`src/rtl/riscv_dm_pkg.sv`:
```
// Shared debug-module types: hart run-control states and dcsr.cause codes.
package riscv_dm_pkg;

   typedef enum logic [2:0] {
      HC_RST      = 3'd0,
      HC_RUNNING  = 3'd1,
      HC_HALTING  = 3'd2,
      HC_HALTED   = 3'd3,
      HC_PROGBUF  = 3'd4,
      HC_PB_ABORT = 3'd5,
      HC_RESUMING = 3'd6
   } hart_ctrl_state_e;

   localparam logic [2:0] DCSR_CAUSE_EBREAK       = 3'd1;
   localparam logic [2:0] DCSR_CAUSE_HALTREQ      = 3'd3;
   localparam logic [2:0] DCSR_CAUSE_STEP         = 3'd4;
   localparam logic [2:0] DCSR_CAUSE_RESETHALTREQ = 3'd5;

endpackage

```
`src/rtl/riscv_dm_hart_ctrl.sv`:
```
// Per-hart debug run-control sequencer: turns debug-module requests into a
// core-side halt/resume/program-buffer handshake and reports hart status.
module riscv_dm_hart_ctrl
   import riscv_dm_pkg::*;
#(
   parameter int unsigned PROGBUF_TIMEOUT = 1024,
   parameter int unsigned RESET_CYCLES    = 4
) (
   input  logic       clk_i,
   input  logic       rst_i,
   input  logic       halt_request_i,
   input  logic       resume_request_i,
   input  logic       progbuf_run_req_i,
   input  logic       halt_on_reset_i,
   input  logic       hart_reset_i,
   input  logic       ack_havereset_i,
   input  logic       step_i,
   output logic       running_o,
   output logic       halted_o,
   output logic       parked_o,
   output logic       resume_ack_o,
   output logic       progbuf_run_ack_o,
   output logic       havereset_o,
   output logic       unavail_o,
   output logic       progbuf_error_o,
   output logic [2:0] cause_o,
   output logic       core_reset_o,
   output logic       core_debug_req_o,
   input  logic       core_debug_ack_i,
   output logic       core_resume_o,
   input  logic       core_resumed_i,
   output logic       core_progbuf_start_o,
   input  logic       core_ebreak_i,
   input  logic       core_exception_i,
   input  logic       core_retire_i,
   input  logic       core_reset_done_i
);

   localparam int unsigned PCW = $clog2(PROGBUF_TIMEOUT + 1);
   localparam int unsigned RCW = $clog2(RESET_CYCLES + 1);
   localparam logic [PCW-1:0] PB_LAST  = PCW'(PROGBUF_TIMEOUT - 1);
   localparam logic [PCW-1:0] PB_MAX   = PCW'(PROGBUF_TIMEOUT);
   localparam logic [RCW-1:0] RST_LAST = RCW'(RESET_CYCLES - 1);

   hart_ctrl_state_e state, state_nx;
   logic [PCW-1:0]   pb_cnt;
   logic [RCW-1:0]   rst_cnt;
   logic             step_armed, step_nx;
   logic [2:0]       cause_nx;
   logic             err_nx;
   logic             pb_start, resume_go, resume_done;
   logic             rst_full, pb_timeout;

   // Saturating program-buffer cycle counter step; it must never wrap.
   function automatic logic [PCW-1:0] pb_cnt_inc(input logic [PCW-1:0] c);
      return (c >= PB_MAX) ? c : c + 1'b1;
   endfunction

   // rst_cnt holds the number of RST cycles already completed before this one.
   assign rst_full   = (rst_cnt >= RST_LAST);
   assign pb_timeout = (pb_cnt >= PB_LAST);

   // Next-state and event decode; hart_reset_i overrides every other event.
   always_comb begin
      state_nx    = state;
      cause_nx    = cause_o;
      step_nx     = step_armed;
      err_nx      = progbuf_error_o;
      pb_start    = 1'b0;
      resume_go   = 1'b0;
      resume_done = 1'b0;
      case (state)
         HC_RST: begin
            if (rst_full && core_reset_done_i) begin
               if (halt_on_reset_i) begin
                  state_nx = HC_HALTING;
                  cause_nx = DCSR_CAUSE_RESETHALTREQ;
                  step_nx  = 1'b0;
               end else begin
                  state_nx = HC_RUNNING;
               end
            end
         end
         HC_RUNNING: begin
            if (halt_request_i) begin
               state_nx = HC_HALTING;
               cause_nx = DCSR_CAUSE_HALTREQ;
               step_nx  = 1'b0;
            end else if (core_ebreak_i) begin
               state_nx = HC_HALTING;
               cause_nx = DCSR_CAUSE_EBREAK;
               step_nx  = 1'b0;
            end else if (step_armed && core_retire_i) begin
               state_nx = HC_HALTING;
               cause_nx = DCSR_CAUSE_STEP;
               step_nx  = 1'b0;
            end
         end
         HC_HALTING: begin
            if (core_debug_ack_i) state_nx = HC_HALTED;
         end
         HC_HALTED: begin
            if (progbuf_run_req_i) begin
               state_nx = HC_PROGBUF;
               pb_start = 1'b1;
               err_nx   = 1'b0;
            end else if (resume_request_i) begin
               state_nx  = HC_RESUMING;
               resume_go = 1'b1;
               step_nx   = step_i;
            end
         end
         HC_PROGBUF: begin
            if (core_ebreak_i) begin
               state_nx = HC_HALTED;
            end else if (core_exception_i) begin
               state_nx = HC_HALTED;
               err_nx   = 1'b1;
            end else if (pb_timeout) begin
               state_nx = HC_PB_ABORT;
               err_nx   = 1'b1;
            end
         end
         HC_PB_ABORT: begin
            if (core_debug_ack_i) state_nx = HC_HALTED;
         end
         HC_RESUMING: begin
            if (core_resumed_i) begin
               state_nx    = HC_RUNNING;
               resume_done = 1'b1;
            end
         end
         default: state_nx = HC_RST;
      endcase
      if (hart_reset_i) begin
         state_nx    = HC_RST;
         cause_nx    = cause_o;
         step_nx     = 1'b0;
         err_nx      = progbuf_error_o;
         pb_start    = 1'b0;
         resume_go   = 1'b0;
         resume_done = 1'b0;
      end
   end

   // State, counters and registered outputs, all derived from the next state.
   always_ff @(posedge clk_i or posedge rst_i) begin
      if (rst_i) begin
         state                <= HC_RST;
         rst_cnt              <= '0;
         pb_cnt               <= '0;
         step_armed           <= 1'b0;
         cause_o              <= '0;
         progbuf_error_o      <= 1'b0;
         havereset_o          <= 1'b1;
         core_reset_o         <= 1'b1;
         unavail_o            <= 1'b1;
         running_o            <= 1'b0;
         halted_o             <= 1'b0;
         parked_o             <= 1'b0;
         core_debug_req_o     <= 1'b0;
         core_resume_o        <= 1'b0;
         core_progbuf_start_o <= 1'b0;
         progbuf_run_ack_o    <= 1'b0;
         resume_ack_o         <= 1'b0;
      end else begin
         state           <= state_nx;
         step_armed      <= step_nx;
         cause_o         <= cause_nx;
         progbuf_error_o <= err_nx;
         if (hart_reset_i)                   rst_cnt <= '0;
         else if (state == HC_RST && !rst_full) rst_cnt <= rst_cnt + 1'b1;
         if (pb_start)                 pb_cnt <= '0;
         else if (state == HC_PROGBUF) pb_cnt <= pb_cnt_inc(pb_cnt);
         if (hart_reset_i)         havereset_o <= 1'b1;
         else if (ack_havereset_i) havereset_o <= 1'b0;
         core_reset_o         <= (state_nx == HC_RST);
         unavail_o            <= (state_nx == HC_RST);
         running_o            <= (state_nx == HC_RUNNING);
         halted_o             <= (state_nx == HC_HALTED) || (state_nx == HC_PROGBUF) ||
                                 (state_nx == HC_PB_ABORT);
         parked_o             <= (state_nx == HC_HALTED);
         core_debug_req_o     <= (state_nx == HC_HALTING) || (state_nx == HC_PB_ABORT);
         core_resume_o        <= resume_go;
         core_progbuf_start_o <= pb_start;
         progbuf_run_ack_o    <= pb_start;
         resume_ack_o         <= resume_done;
      end
   end

endmodule

```
`config.mk`:
```
export PLATFORM = asap7
export DESIGN_NAME = riscv_dm_hart_ctrl
export DESIGN_NICKNAME = d
export VERILOG_FILES = /design/src/rtl/riscv_dm_pkg.sv /design/src/rtl/riscv_dm_hart_ctrl.sv
export SDC_FILE = /design/constraint.sdc
export NUM_CORES = 1
export LEC_CHECK = 0
export BUFFER_PORTS_ARGS = -buffer_cell BUFx4_ASAP7_75t_R
export CAP_MARGIN = 10
export CORE_ASPECT_RATIO = 0.8
export CORE_MARGIN = 1
export CORE_UTILIZATION = 45
export CORNER = BC
export CTS_CLUSTER_SIZE = 16
export DETAILED_ROUTE_END_ITERATION = 10
export PLACE_DENSITY = 0.67
export SYNTH_ARGS = -nofsm -noshare
export SYNTH_HDL_FRONTEND = slang
export SYNTH_SLANG_ARGS = --single-unit
```
`constraint.sdc`:
```
# times in ps, capacitances in fF
create_clock -name clk_i -period 255 [get_ports clk_i]
set_clock_uncertainty 15 [all_clocks]
set_input_delay 76.5 -clock clk_i [delete_from_list [all_inputs] [get_ports clk_i]]
set_output_delay 76.5 -clock clk_i [all_outputs]
set_load 2 [all_outputs]
```
==> flow_metrics.tcl, run 1 <==
set metrics [dict create \
    start_kind "flip-flop" \
    drt_first_pass_iters 2 \
    fin_crit_ps 232 \
    ctsHoldBuffers 0 \
    postSynthAreaPerCell_sq_um 0.138 \
    route.detailed.drc 0 \
    root_buffer "BUFx2" \
    whs_ps 23.6 \
    area_growth_pct 26.3 \
    synth.distinct_cells 30 \
    fin_area_sq_um 31.5 \
    hold_depth 1 \
    cts.path.max_buffers 2 \
    post-place-ws_ps -0.172 \
    wl_per_cell_um 1.49 \
    r2r_setup_slack_ps 23 \
    initial_core_util_pct 46.6 \
    min_from "havereset_o$_DFFE_PP1P_" \
    htree_levels 2 \
    yosysTopAreaCellShare_pct 47.1 \
    tightest_slew_ps 92.5 \
    worstSetupPathType "reg -> reg" \
    reg2reg_depth 5 \
    gr-usage-all-layers_pct 6.45 \
    setup_ws_ps 22.7 \
    grt_max_degree 16 \
    cts_tree "built" \
    maxCapViolCount 0 \
    critPathArrivalTime_ps 242 \
    tns_ps 0 \
    worst_setup_path_end_kind "flip-flop" \
    drt_iter0_markers 40 \
    ios 30 \
    die_area_sq_um 89.3 \
    synth-seq-cells 31 \
    finalPower_mw 0.379 \
    cts_post_setup_buffers_inserted 0 \
    yosysMostFrequentCell "DFFASRHQNx1" \
    fin_crit_sh_pct 91.1 \
    fp.dieW_um 10.3 \
    drt-vias-per-instance 5.96 \
    dieHeight_um 8.66 \
    synth_cells 181 \
    path_max_fanout 10 \
    num_vias 1763 \
    dp.cells 288 \
    p_int_mw 0.260 \
    ys_warn_count 1 \
    worstReg2RegEnd "core_debug_req_o$_DFF_PP0_" \
    pwr-share-clk_pct 35.5 \
    grt_pass1_vias 1642 \
    combPwrFrac_pct 26.0 \
    dpl_cell_area_sq_um 30.6 \
    timing.rr.start "state[1]$_DFF_PP0_" \
    min_to "havereset_o$_DFFE_PP1P_" \
    io_buffers 29 \
    seqPwrFrac_pct 38.5 \
    wirelength_um 440 \
    p_sw_mw 0.119 \
    synthTopCellsByCount "31 x DFFASRHQNx1, 30 x INVx1, 12 x AND3x1, 10 x AO21x1" \
    fill_cells 303 \
    relSlewSlack_pct 71.1 \
    hold_class "reg -> reg" \
    numCtsBuffers 5 \
    yosysTopAreaCell "DFFASRHQNx1" \
    syn_area_sq_um 24.9 \
    rsz0062_at_grt "false" \
    grt_overflow 0 \
    instances_no_fill 296 \
    maxSlewViolCount 0 \
    place.gp.congestion 0.527 \
    irDropWorstVdd_mv 3.19 \
    clk_latency_ps 37 \
    layout-drive-gt1-share_pct 31.5 \
    async_flop_share_pct 100 \
    grt_pass1_wl_um 734 \
    synthTopCellsByArea "DFFASRHQNx1 47%, INVx1 5.3%, AND3x1 4.2%, AO21x1 3.5%, OAI21x1 3.3%" \
    nets 262 \
    cts-resized-gates 0 \
    postRouteAntennaNets 0 \
    place_hpwl_um 350 \
    status "finished clean" \
    core_area_sq_um 53.5 \
    netSwitchingFraction_pct 31.4 \
    numClockSinks 31 \
    clk_pin_slew_ps 23 \
    max_freq_mhz 4300 \
    finalSetupViolCount 0 \
    power.leakage_nw 16.3 \
    finalCoreUtilization_pct 58.8 \
    required_ps 264 \
    seq_area_frac_synth_pct 47.1 \
    antenna_cells 0 \
    rows 24 \
    synthFlopType "DFFASRHQNx1" \
    finalHoldViolCount 0 \
    p_per_area_nw_per_um2 12000 \
]
[layout by cell type, fill, tap and decap left out, drive strengths merged, types with 2 or more instances in the layout]
cell type	instances
OA21	7
TIEHI	31
OR2	6
OR3	9
NOR3	2
AND3	13
AND2	9
DFFASRHQN	31
NAND3	2
OR4	5
AO21	10
INV	32
BUF	46
AND4	4
AOI21	4
AND5	2
OAI21	7
OA211	3
NAND2	9
XOR2	2
OR5	4
NOR2	7
[logic make-up after synthesis]
group	Yosys count	share of synthesized area, %
buffers and inverters	41	8.89
XOR/XNOR	2	1.29
other	1	0.175
flip-flops	31	47.1
AND/OR/NAND/NOR	72	27.8
AO/OA/AOI/OAI	34	14.7
[layer usage]
metal	wire (um)	track usage, %	share of wire, %	vias to the layer above
M7	0	0	0	-
M6	0	0	0	0
M5	21	3.40	4.8	0
M4	39	2.64	8.9	20
M3	191	10.8	43	86
M2	187	15.1	43	952
M1	-	-	-	705
[flip-flops by register name, indices dropped and copies added (netlist names), 3 cells and up]
register,cells
pb_cnt,11
cause_o,3
state,3
rst_cnt,3
[cell type report]
type / count / area [sq um] / area share [%]
Clock buffer: 7 / 0.773 / 2.45
Clock inverter: 1 / 0.0729 / 0.232
Inverter: 31 / 1.37 / 4.35
Multi-Input combinational cell: 108 / 10.9 / 34.7
Sequential cell: 31 / 11.8 / 37.3
Tap cell: 48 / 1.40 / 4.45
Tie cell: 31 / 1.36 / 4.31
Timing Repair Buffer: 39 / 3.83 / 12.2
[power by group through the flow]
stage | combinational (mW) | sequential (mW) | clock (mW)
2_1_floorplan | 0.0623 | 0.149 | 0
3_3_place_gp | 0.0988 | 0.149 | 0
3_5_place_dp | 0.0992 | 0.150 | 0
4_1_cts | 0.0995 | 0.146 | 0.138
5_1_grt | 0.104 | 0.147 | 0.143
6_report | 0.0986 | 0.146 | 0.134
[worst max-delay path: stages, from the launching register on]
cell	delay, ps
DFFASRHQNx1	70
AND3x1	37
AO32x1	27
AO221x1	30
AND4x1	26
AO21x1	12
[worst max-delay path by stage]
stage | cells after the start | startpoint | slack (ps) | end
finish | 5 | state[1]$_DFF_PP0_ | 23 | core_debug_req_o$_DFF_PP0_
global route | 5 | state[1]$_DFF_PP0_ | 15 | core_debug_req_o$_DFF_PP0_
CTS | 5 | state[1]$_DFF_PP0_ | 23 | core_debug_req_o$_DFF_PP0_
detailed placement | 7 | core_ebreak_i | -0.2 | core_reset_o$_DFF_PP1_
global placement | 7 | core_ebreak_i | 3 | core_reset_o$_DFF_PP1_
floorplan | 7 | pb_cnt[0]$_DFFE_PP0P_ | 19 | pb_cnt[7]$_DFFE_PP0P_
Note: power is estimated with default switching activity, not from simulation.
==> inputs of run 2 (changes only) <==
--- a/config.mk
+++ b/config.mk
@@ -13,6 +13,7 @@
 export CORNER = BC
 export CTS_CLUSTER_SIZE = 16
 export DETAILED_ROUTE_END_ITERATION = 10
+export GPL_TIMING_DRIVEN = 0
 export PLACE_DENSITY = 0.67
 export SYNTH_ARGS = -nofsm -noshare
 export SYNTH_HDL_FRONTEND = slang
==> run 2 against run 1 <==
Compared with the run above: first-iteration DRC count down 57%; critical endpoint is now pb_cnt[7]$_DFFE_PP0P_; wire length up 0.23%; final cell count unchanged; utilization is 0.35 points higher; clock power up 27%; clock-buffer cell count up 1; fmax shrank 7.1%; combinational power is 2% lower.
==> flow_metrics.tcl, run 2 (synthesis results as in run 1) <==
set metrics [dict create \
    critical_path.slowest_cell "DFFASRHQNx1" \
    initial_core_util_pct 46.6 \
    gr-usage-all-layers_pct 6.43 \
    cts.path.max_buffers 2 \
    fin_crit_sh_pct 98.1 \
    maxSlewViolCount 0 \
    min_from "havereset_o$_DFFE_PP1P_" \
    grt_overflow 0 \
    largest_reg_flops 11 \
    drt-m2-wl_um 182 \
    place_hpwl_um 335 \
    netSwitchingFraction_pct 29.1 \
    largest_register "pb_cnt" \
    fp.dieW_um 10.3 \
    m3_length_um 193 \
    status "finished clean" \
    maxCapViolCount 0 \
    wl_per_cell_um 1.49 \
    drt_iter0_markers 17 \
    finalCoreUtilization_pct 59.2 \
    relSlewSlack_pct 39.9 \
    critPathMaxStageDelay_ps 58 \
    start_kind "flip-flop" \
    irDropWorstVdd_mv 3.21 \
    num_vias 1774 \
    io_buffers 29 \
    rsz0062_at_grt "false" \
    finalSetupViolCount 0 \
    post-place-ws_ps -8.77 \
    most-common-layout-cells "31 x DFFASRHQNx1, 31 x TIEHIx1, 30 x INVx1" \
    drt-vias-per-instance 5.99 \
    rows 24 \
    reg2reg_depth 7 \
    hold_class "reg -> reg" \
    grt_pass1_vias 1724 \
    seqPwrFrac_pct 35.5 \
    dieHeight_um 8.66 \
    core_area_sq_um 53.5 \
    fin_crit_ps 250 \
    root_buffer "BUFx2" \
    cts_post_setup_buffers_inserted 0 \
    path_max_fanout 7 \
    die_area_sq_um 89.3 \
    place.gp.congestion 0.497 \
    power.leakage_nw 16.6 \
    layout-drive-gt1-share_pct 31.5 \
    combPwrFrac_pct 23.4 \
    grt_max_degree 32 \
    p_int_mw 0.292 \
    fill_cells 316 \
    crit_path_frequent_cell "OR4x1" \
    cts-resized-gates 0 \
    numClockSinks 31 \
    area_growth_pct 27.0 \
    critPathArrivalTime_ps 259 \
    pwr-share-clk_pct 41.1 \
    postRouteAntennaNets 0 \
    wirelength_um 441 \
    max_freq_mhz 4000 \
    nets 262 \
    finalHoldViolCount 0 \
    p_per_area_nw_per_um2 13000 \
    crit_chain "OR4x1 > OR4x1 > BUFx6f > OR3x2 > OR2x2 > XOR2x2 > AND2x2" \
    ctsHoldBuffers 0 \
    p_sw_mw 0.120 \
    crit_path_start "pb_cnt[0]$_DFFE_PP0P_" \
    grt_pass1_wl_um 737 \
    m4_length_um 43 \
    clk_latency_ps 37 \
    tightest_slew_ps 192 \
    route.detailed.drc 0 \
    htree_levels 2 \
    ios 30 \
    drt_first_pass_iters 3 \
    numCtsBuffers 5 \
    cts_tree "built" \
    worst_setup_path_end_kind "flip-flop" \
    timing.rr.start "pb_cnt[0]$_DFFE_PP0P_" \
    antenna_cells 0 \
    required_ps 264 \
    hold_depth 1 \
    clk_pin_slew_ps 23 \
    setup_ws_ps 4.88 \
    worstSetupPathType "reg -> reg" \
]
## run 2: final timing paths
| check | end | slack [ps] |
|---|---|---|
| setup / recovery | pb_cnt[7]$_DFFE_PP0P_ | 5 |
| max in group asynchronous | havereset_o$_DFFE_PP1P_ | 81 |
| hold reg to reg | havereset_o$_DFFE_PP1P_ | 24 |
| hold / removal | havereset_o$_DFFE_PP1P_ | 24 |
| setup reg to reg | pb_cnt[7]$_DFFE_PP0P_ | 5 |
| min in group asynchronous | pb_cnt[1]$_DFFE_PP0P_ | 76 |
## run 2: critical path: cells and delay by family, from the launching register on
kind | cells | cell delay [ps]
flip-flops | 1 | 58
XOR/XNOR | 1 | 24
AND/OR/NAND/NOR | 5 | 122
buffers and inverters | 1 | 17
## run 2: per-stage QoR
stage	instances	hold WS, ps	area [sq um]	power (mW)	setup TNS [ps]
after floorplan	211	22.0	26.2	0.211	0
after global placement	288	23.5	30.6	0.247	-18.4
after detailed placement	288	23.2	30.6	0.247	-22.7
after CTS	296	23.9	31.7	0.417	0
after global routing	296	25.0	31.7	0.425	0
final	296	23.5	31.7	0.412	0
## run 2: final cells by class
cell class | count | area, sq um | share of cell area (%)
Buffer | 10 | 0.846 | 2.67
Clock buffer | 8 | 1.06 | 3.36
Inverter | 31 | 1.37 | 4.33
Multi-Input combinational cell | 108 | 10.9 | 34.5
Sequential cell | 31 | 11.8 | 37.1
Tap cell | 48 | 1.40 | 4.42
Tie cell | 31 | 1.36 | 4.28
Timing Repair Buffer | 29 | 2.96 | 9.35
## run 2: power by group through the flow
stage / logic (mW) / clock network (mW) / registers, mW
2_1_floorplan: 0.0623 / 0 / 0.149
3_3_place_gp: 0.0968 / 0 / 0.150
3_5_place_dp: 0.0972 / 0 / 0.150
4_1_cts: 0.0973 / 0.173 / 0.146
5_1_grt: 0.102 / 0.177 / 0.147
6_report: 0.0967 / 0.170 / 0.146
## run 2: metal layers
metal / vias up / share of wire, % / track usage, %
M1: 705 / - / -
M2: 957 / 41 / 14.2
M3: 92 / 44 / 11.5
M4: 20 / 9.8 / 2.77
M5: 0 / 4.8 / 3.26
M6: 0 / 0 / 0
M7: - / 0 / 0
==> inputs of run 3 (changes only) <==
--- a/config.mk
+++ b/config.mk
@@ -14,7 +14,7 @@
 export CTS_CLUSTER_SIZE = 16
 export DETAILED_ROUTE_END_ITERATION = 10
 export GPL_TIMING_DRIVEN = 0
-export PLACE_DENSITY = 0.67
+export PLACE_DENSITY = 0.7
 export SYNTH_ARGS = -nofsm -noshare
 export SYNTH_HDL_FRONTEND = slang
 export SYNTH_SLANG_ARGS = --single-unit
==> constraint.sdc (replaced) <==
# times in ps, capacitances in fF
create_clock -name clk_i -period 200 [get_ports clk_i]
set_clock_uncertainty 15 [all_clocks]
set_input_delay 60 -clock clk_i [delete_from_list [all_inputs] [get_ports clk_i]]
set_output_delay 60 -clock clk_i [all_outputs]
set_load 2 [all_outputs]
==> run 3 against run 2 <==
Compared with the run above: the run now ends with setup timing unresolved; register-to-register slack got worse by 28 ps; worst hold slack got worse by 8.6 ps; critical path depth fell by 1; total power rose by 9.1%; first-iteration DRC count grew to 2.5 times the previous value; final area up 8.6%; die area unchanged; highest routed layer unchanged.
==> flow_metrics.tcl, run 3 (synthesis results as in run 1) <==
set metrics [dict create \
    timing.rr.start "pb_cnt[1]$_DFFE_PP0P_" \
    nets 290 \
    irDropWorstVdd_mv 3.01 \
    reg2reg_depth 6 \
    dieHeight_um 8.66 \
    drt_iter0_markers 43 \
    fin_crit_ps 223 \
    grt_pass1_vias 1780 \
    place.gp.congestion 0.499 \
    maxSlewViolCount 0 \
    maxCapViolCount 0 \
    worstSetupPathType "reg -> reg" \
    fp.dieW_um 10.3 \
    cts_tree "built" \
    root_buffer "BUFx2" \
    rsz0062_at_grt "true" \
    clk_pin_slew_ps 21 \
    power.leakage_nw 20.7 \
    io_buffers 29 \
    finalSetupViolCount 11 \
    numClockSinks 31 \
    drt_first_pass_iters 4 \
    worst_setup_path_end_kind "flip-flop" \
    gr-usage-all-layers_pct 6.97 \
    grt_max_degree 32 \
    max_freq_mhz 4490 \
    worstReg2RegEnd "pb_cnt[7]$_DFFE_PP0P_" \
    crit_path_end "pb_cnt[7]$_DFFE_PP0P_" \
    numCtsBuffers 5 \
    crit_path_start "pb_cnt[1]$_DFFE_PP0P_" \
    relSlewSlack_pct 38.5 \
    hold_class "in -> reg" \
    place_hpwl_um 344 \
    cts.path.max_buffers 2 \
    required_ps 210 \
    combPwrFrac_pct 32.1 \
    seqPwrFrac_pct 41.1 \
    finalPower_mw 0.450 \
    p_per_area_nw_per_um2 13100 \
    rows 24 \
    core_area_sq_um 53.5 \
    grt_pass1_wl_um 804 \
    num_vias 1942 \
    drt-vias-per-instance 6.01 \
    post-place-ws_ps -46.3 \
    fin_crit_sh_pct 111 \
    p_int_mw 0.295 \
    initial_core_util_pct 46.6 \
    clk_latency_ps 37 \
    pwr-share-clk_pct 26.8 \
    status "finished, violations left" \
    ctsHoldBuffers 0 \
    die_area_sq_um 89.3 \
    whs_ps 14.9 \
    p_sw_mw 0.155 \
    wl_per_cell_um 1.53 \
    path_max_fanout 3 \
    tightest_slew_ps 197 \
    fill_cells 305 \
    layout-drive-gt1-share_pct 41.5 \
    ios 30 \
    finalHoldViolCount 0 \
    r2r_setup_slack_ps -23 \
    htree_levels 2 \
    layout.cells.most_common "BUFx3" \
    area_growth_pct 38.0 \
    postRouteAntennaNets 0 \
    violations "setup timing" \
    setup_ws_ps -22.8 \
    wirelength_um 495 \
    min_from "ack_havereset_i" \
    largest_register "pb_cnt" \
    start_kind "flip-flop" \
    critPathArrivalTime_ps 233 \
    route.detailed.drc 0 \
    antenna_cells 0 \
    netSwitchingFraction_pct 34.4 \
    grt_overflow 0 \
    most-common-layout-cells "32 x BUFx3, 31 x DFFASRHQNx1, 31 x TIEHIx1" \
    largest_reg_flops 11 \
]
==> run 3: changes by cell type in the layout (fill, tap and decap cells not counted), moves of 2 or more <==
cell / previous run / this run
INVx1: 30 / 27
INVx2: 1 / 3
AND3x4: 0 / 2
AND3x1: 12 / 9
AND2x4: 0 / 2
BUFx3: 3 / 32
AND2x2: 9 / 7
BUFx12: 3 / 0
==> run 3: cell type report <==
type / instances / area (sq um) / share of cell area (%)
Multi-Input combinational cell: 108 / 11.7 / 33.9
Buffer: 9 / 0.787 / 2.29
Sequential cell: 31 / 11.8 / 34.2
Timing Repair Buffer: 58 / 5.48 / 15.9
Clock inverter: 1 / 0.0729 / 0.212
Tie cell: 31 / 1.36 / 3.94
Tap cell: 48 / 1.40 / 4.07
Clock buffer: 6 / 0.437 / 1.27
Inverter: 31 / 1.44 / 4.20
==> run 3: worst min path at each step <==
| stage | end | slack, ps | cells past startpoint |
|---|---|---|---|
| 3_3_place_gp | havereset_o$_DFFE_PP1P_ | 23 | 1 |
| 2_1_floorplan | havereset_o$_DFFE_PP1P_ | 22 | 1 |
| 6_report | havereset_o$_DFFE_PP1P_ | 15 | 2 |
| 5_1_grt | havereset_o$_DFFE_PP1P_ | 12 | 2 |
| 4_1_cts | havereset_o$_DFFE_PP1P_ | 15 | 2 |
| 3_5_place_dp | havereset_o$_DFFE_PP1P_ | 24 | 1 |
==> run 3: timing repair <==
item | CTS | global route
gates resized for setup | 13 | 3
setup buffers | 23 | 6
gates cloned | 1 | 0
hold endpoints to repair | 0 | 0
endpoints found under the setup margin | 14 | 17
pin swaps | 10 | 17
==> run 3: through the flow <==
stage | cell area (sq um) | std cells | setup TNS, ps | utilization (%)
global placement | 30.8 | 288 | -483 | 57.6
CTS | 34.1 | 319 | -137 | 63.7
finish | 34.4 | 323 | -108 | 64.2
global route | 34.4 | 323 | -160 | 64.2
detailed placement | 30.8 | 288 | -490 | 57.6
floorplan | 26.5 | 211 | -134 | -
==> run 3: power by group through the flow <==
stage               clock network, mW  logic, mW  registers (mW)
finish                          0.121      0.144           0.185
global route                    0.131      0.151           0.186
CTS                             0.123      0.142           0.185
detailed placement                  0      0.126           0.192
global placement                    0      0.125           0.191
floorplan                           0     0.0814           0.190
==> run 3: metal layers <==
metal,vias up,GRT usage (%),routed length (um)
M7,-,0,0
M6,0,0,0
M5,0,2.22,17
M4,19,3.75,54
M3,112,12.2,225
M2,1051,16.2,197
M1,760,-,-
==> run 3: worst max-delay path: stages (launching register included) <==
cell	delay [ps]
DFFASRHQNx1	50
OR4x1	29
OR4x1	30
OR3x2	28
OR2x2	19
XOR2x2	24
AND2x2	14
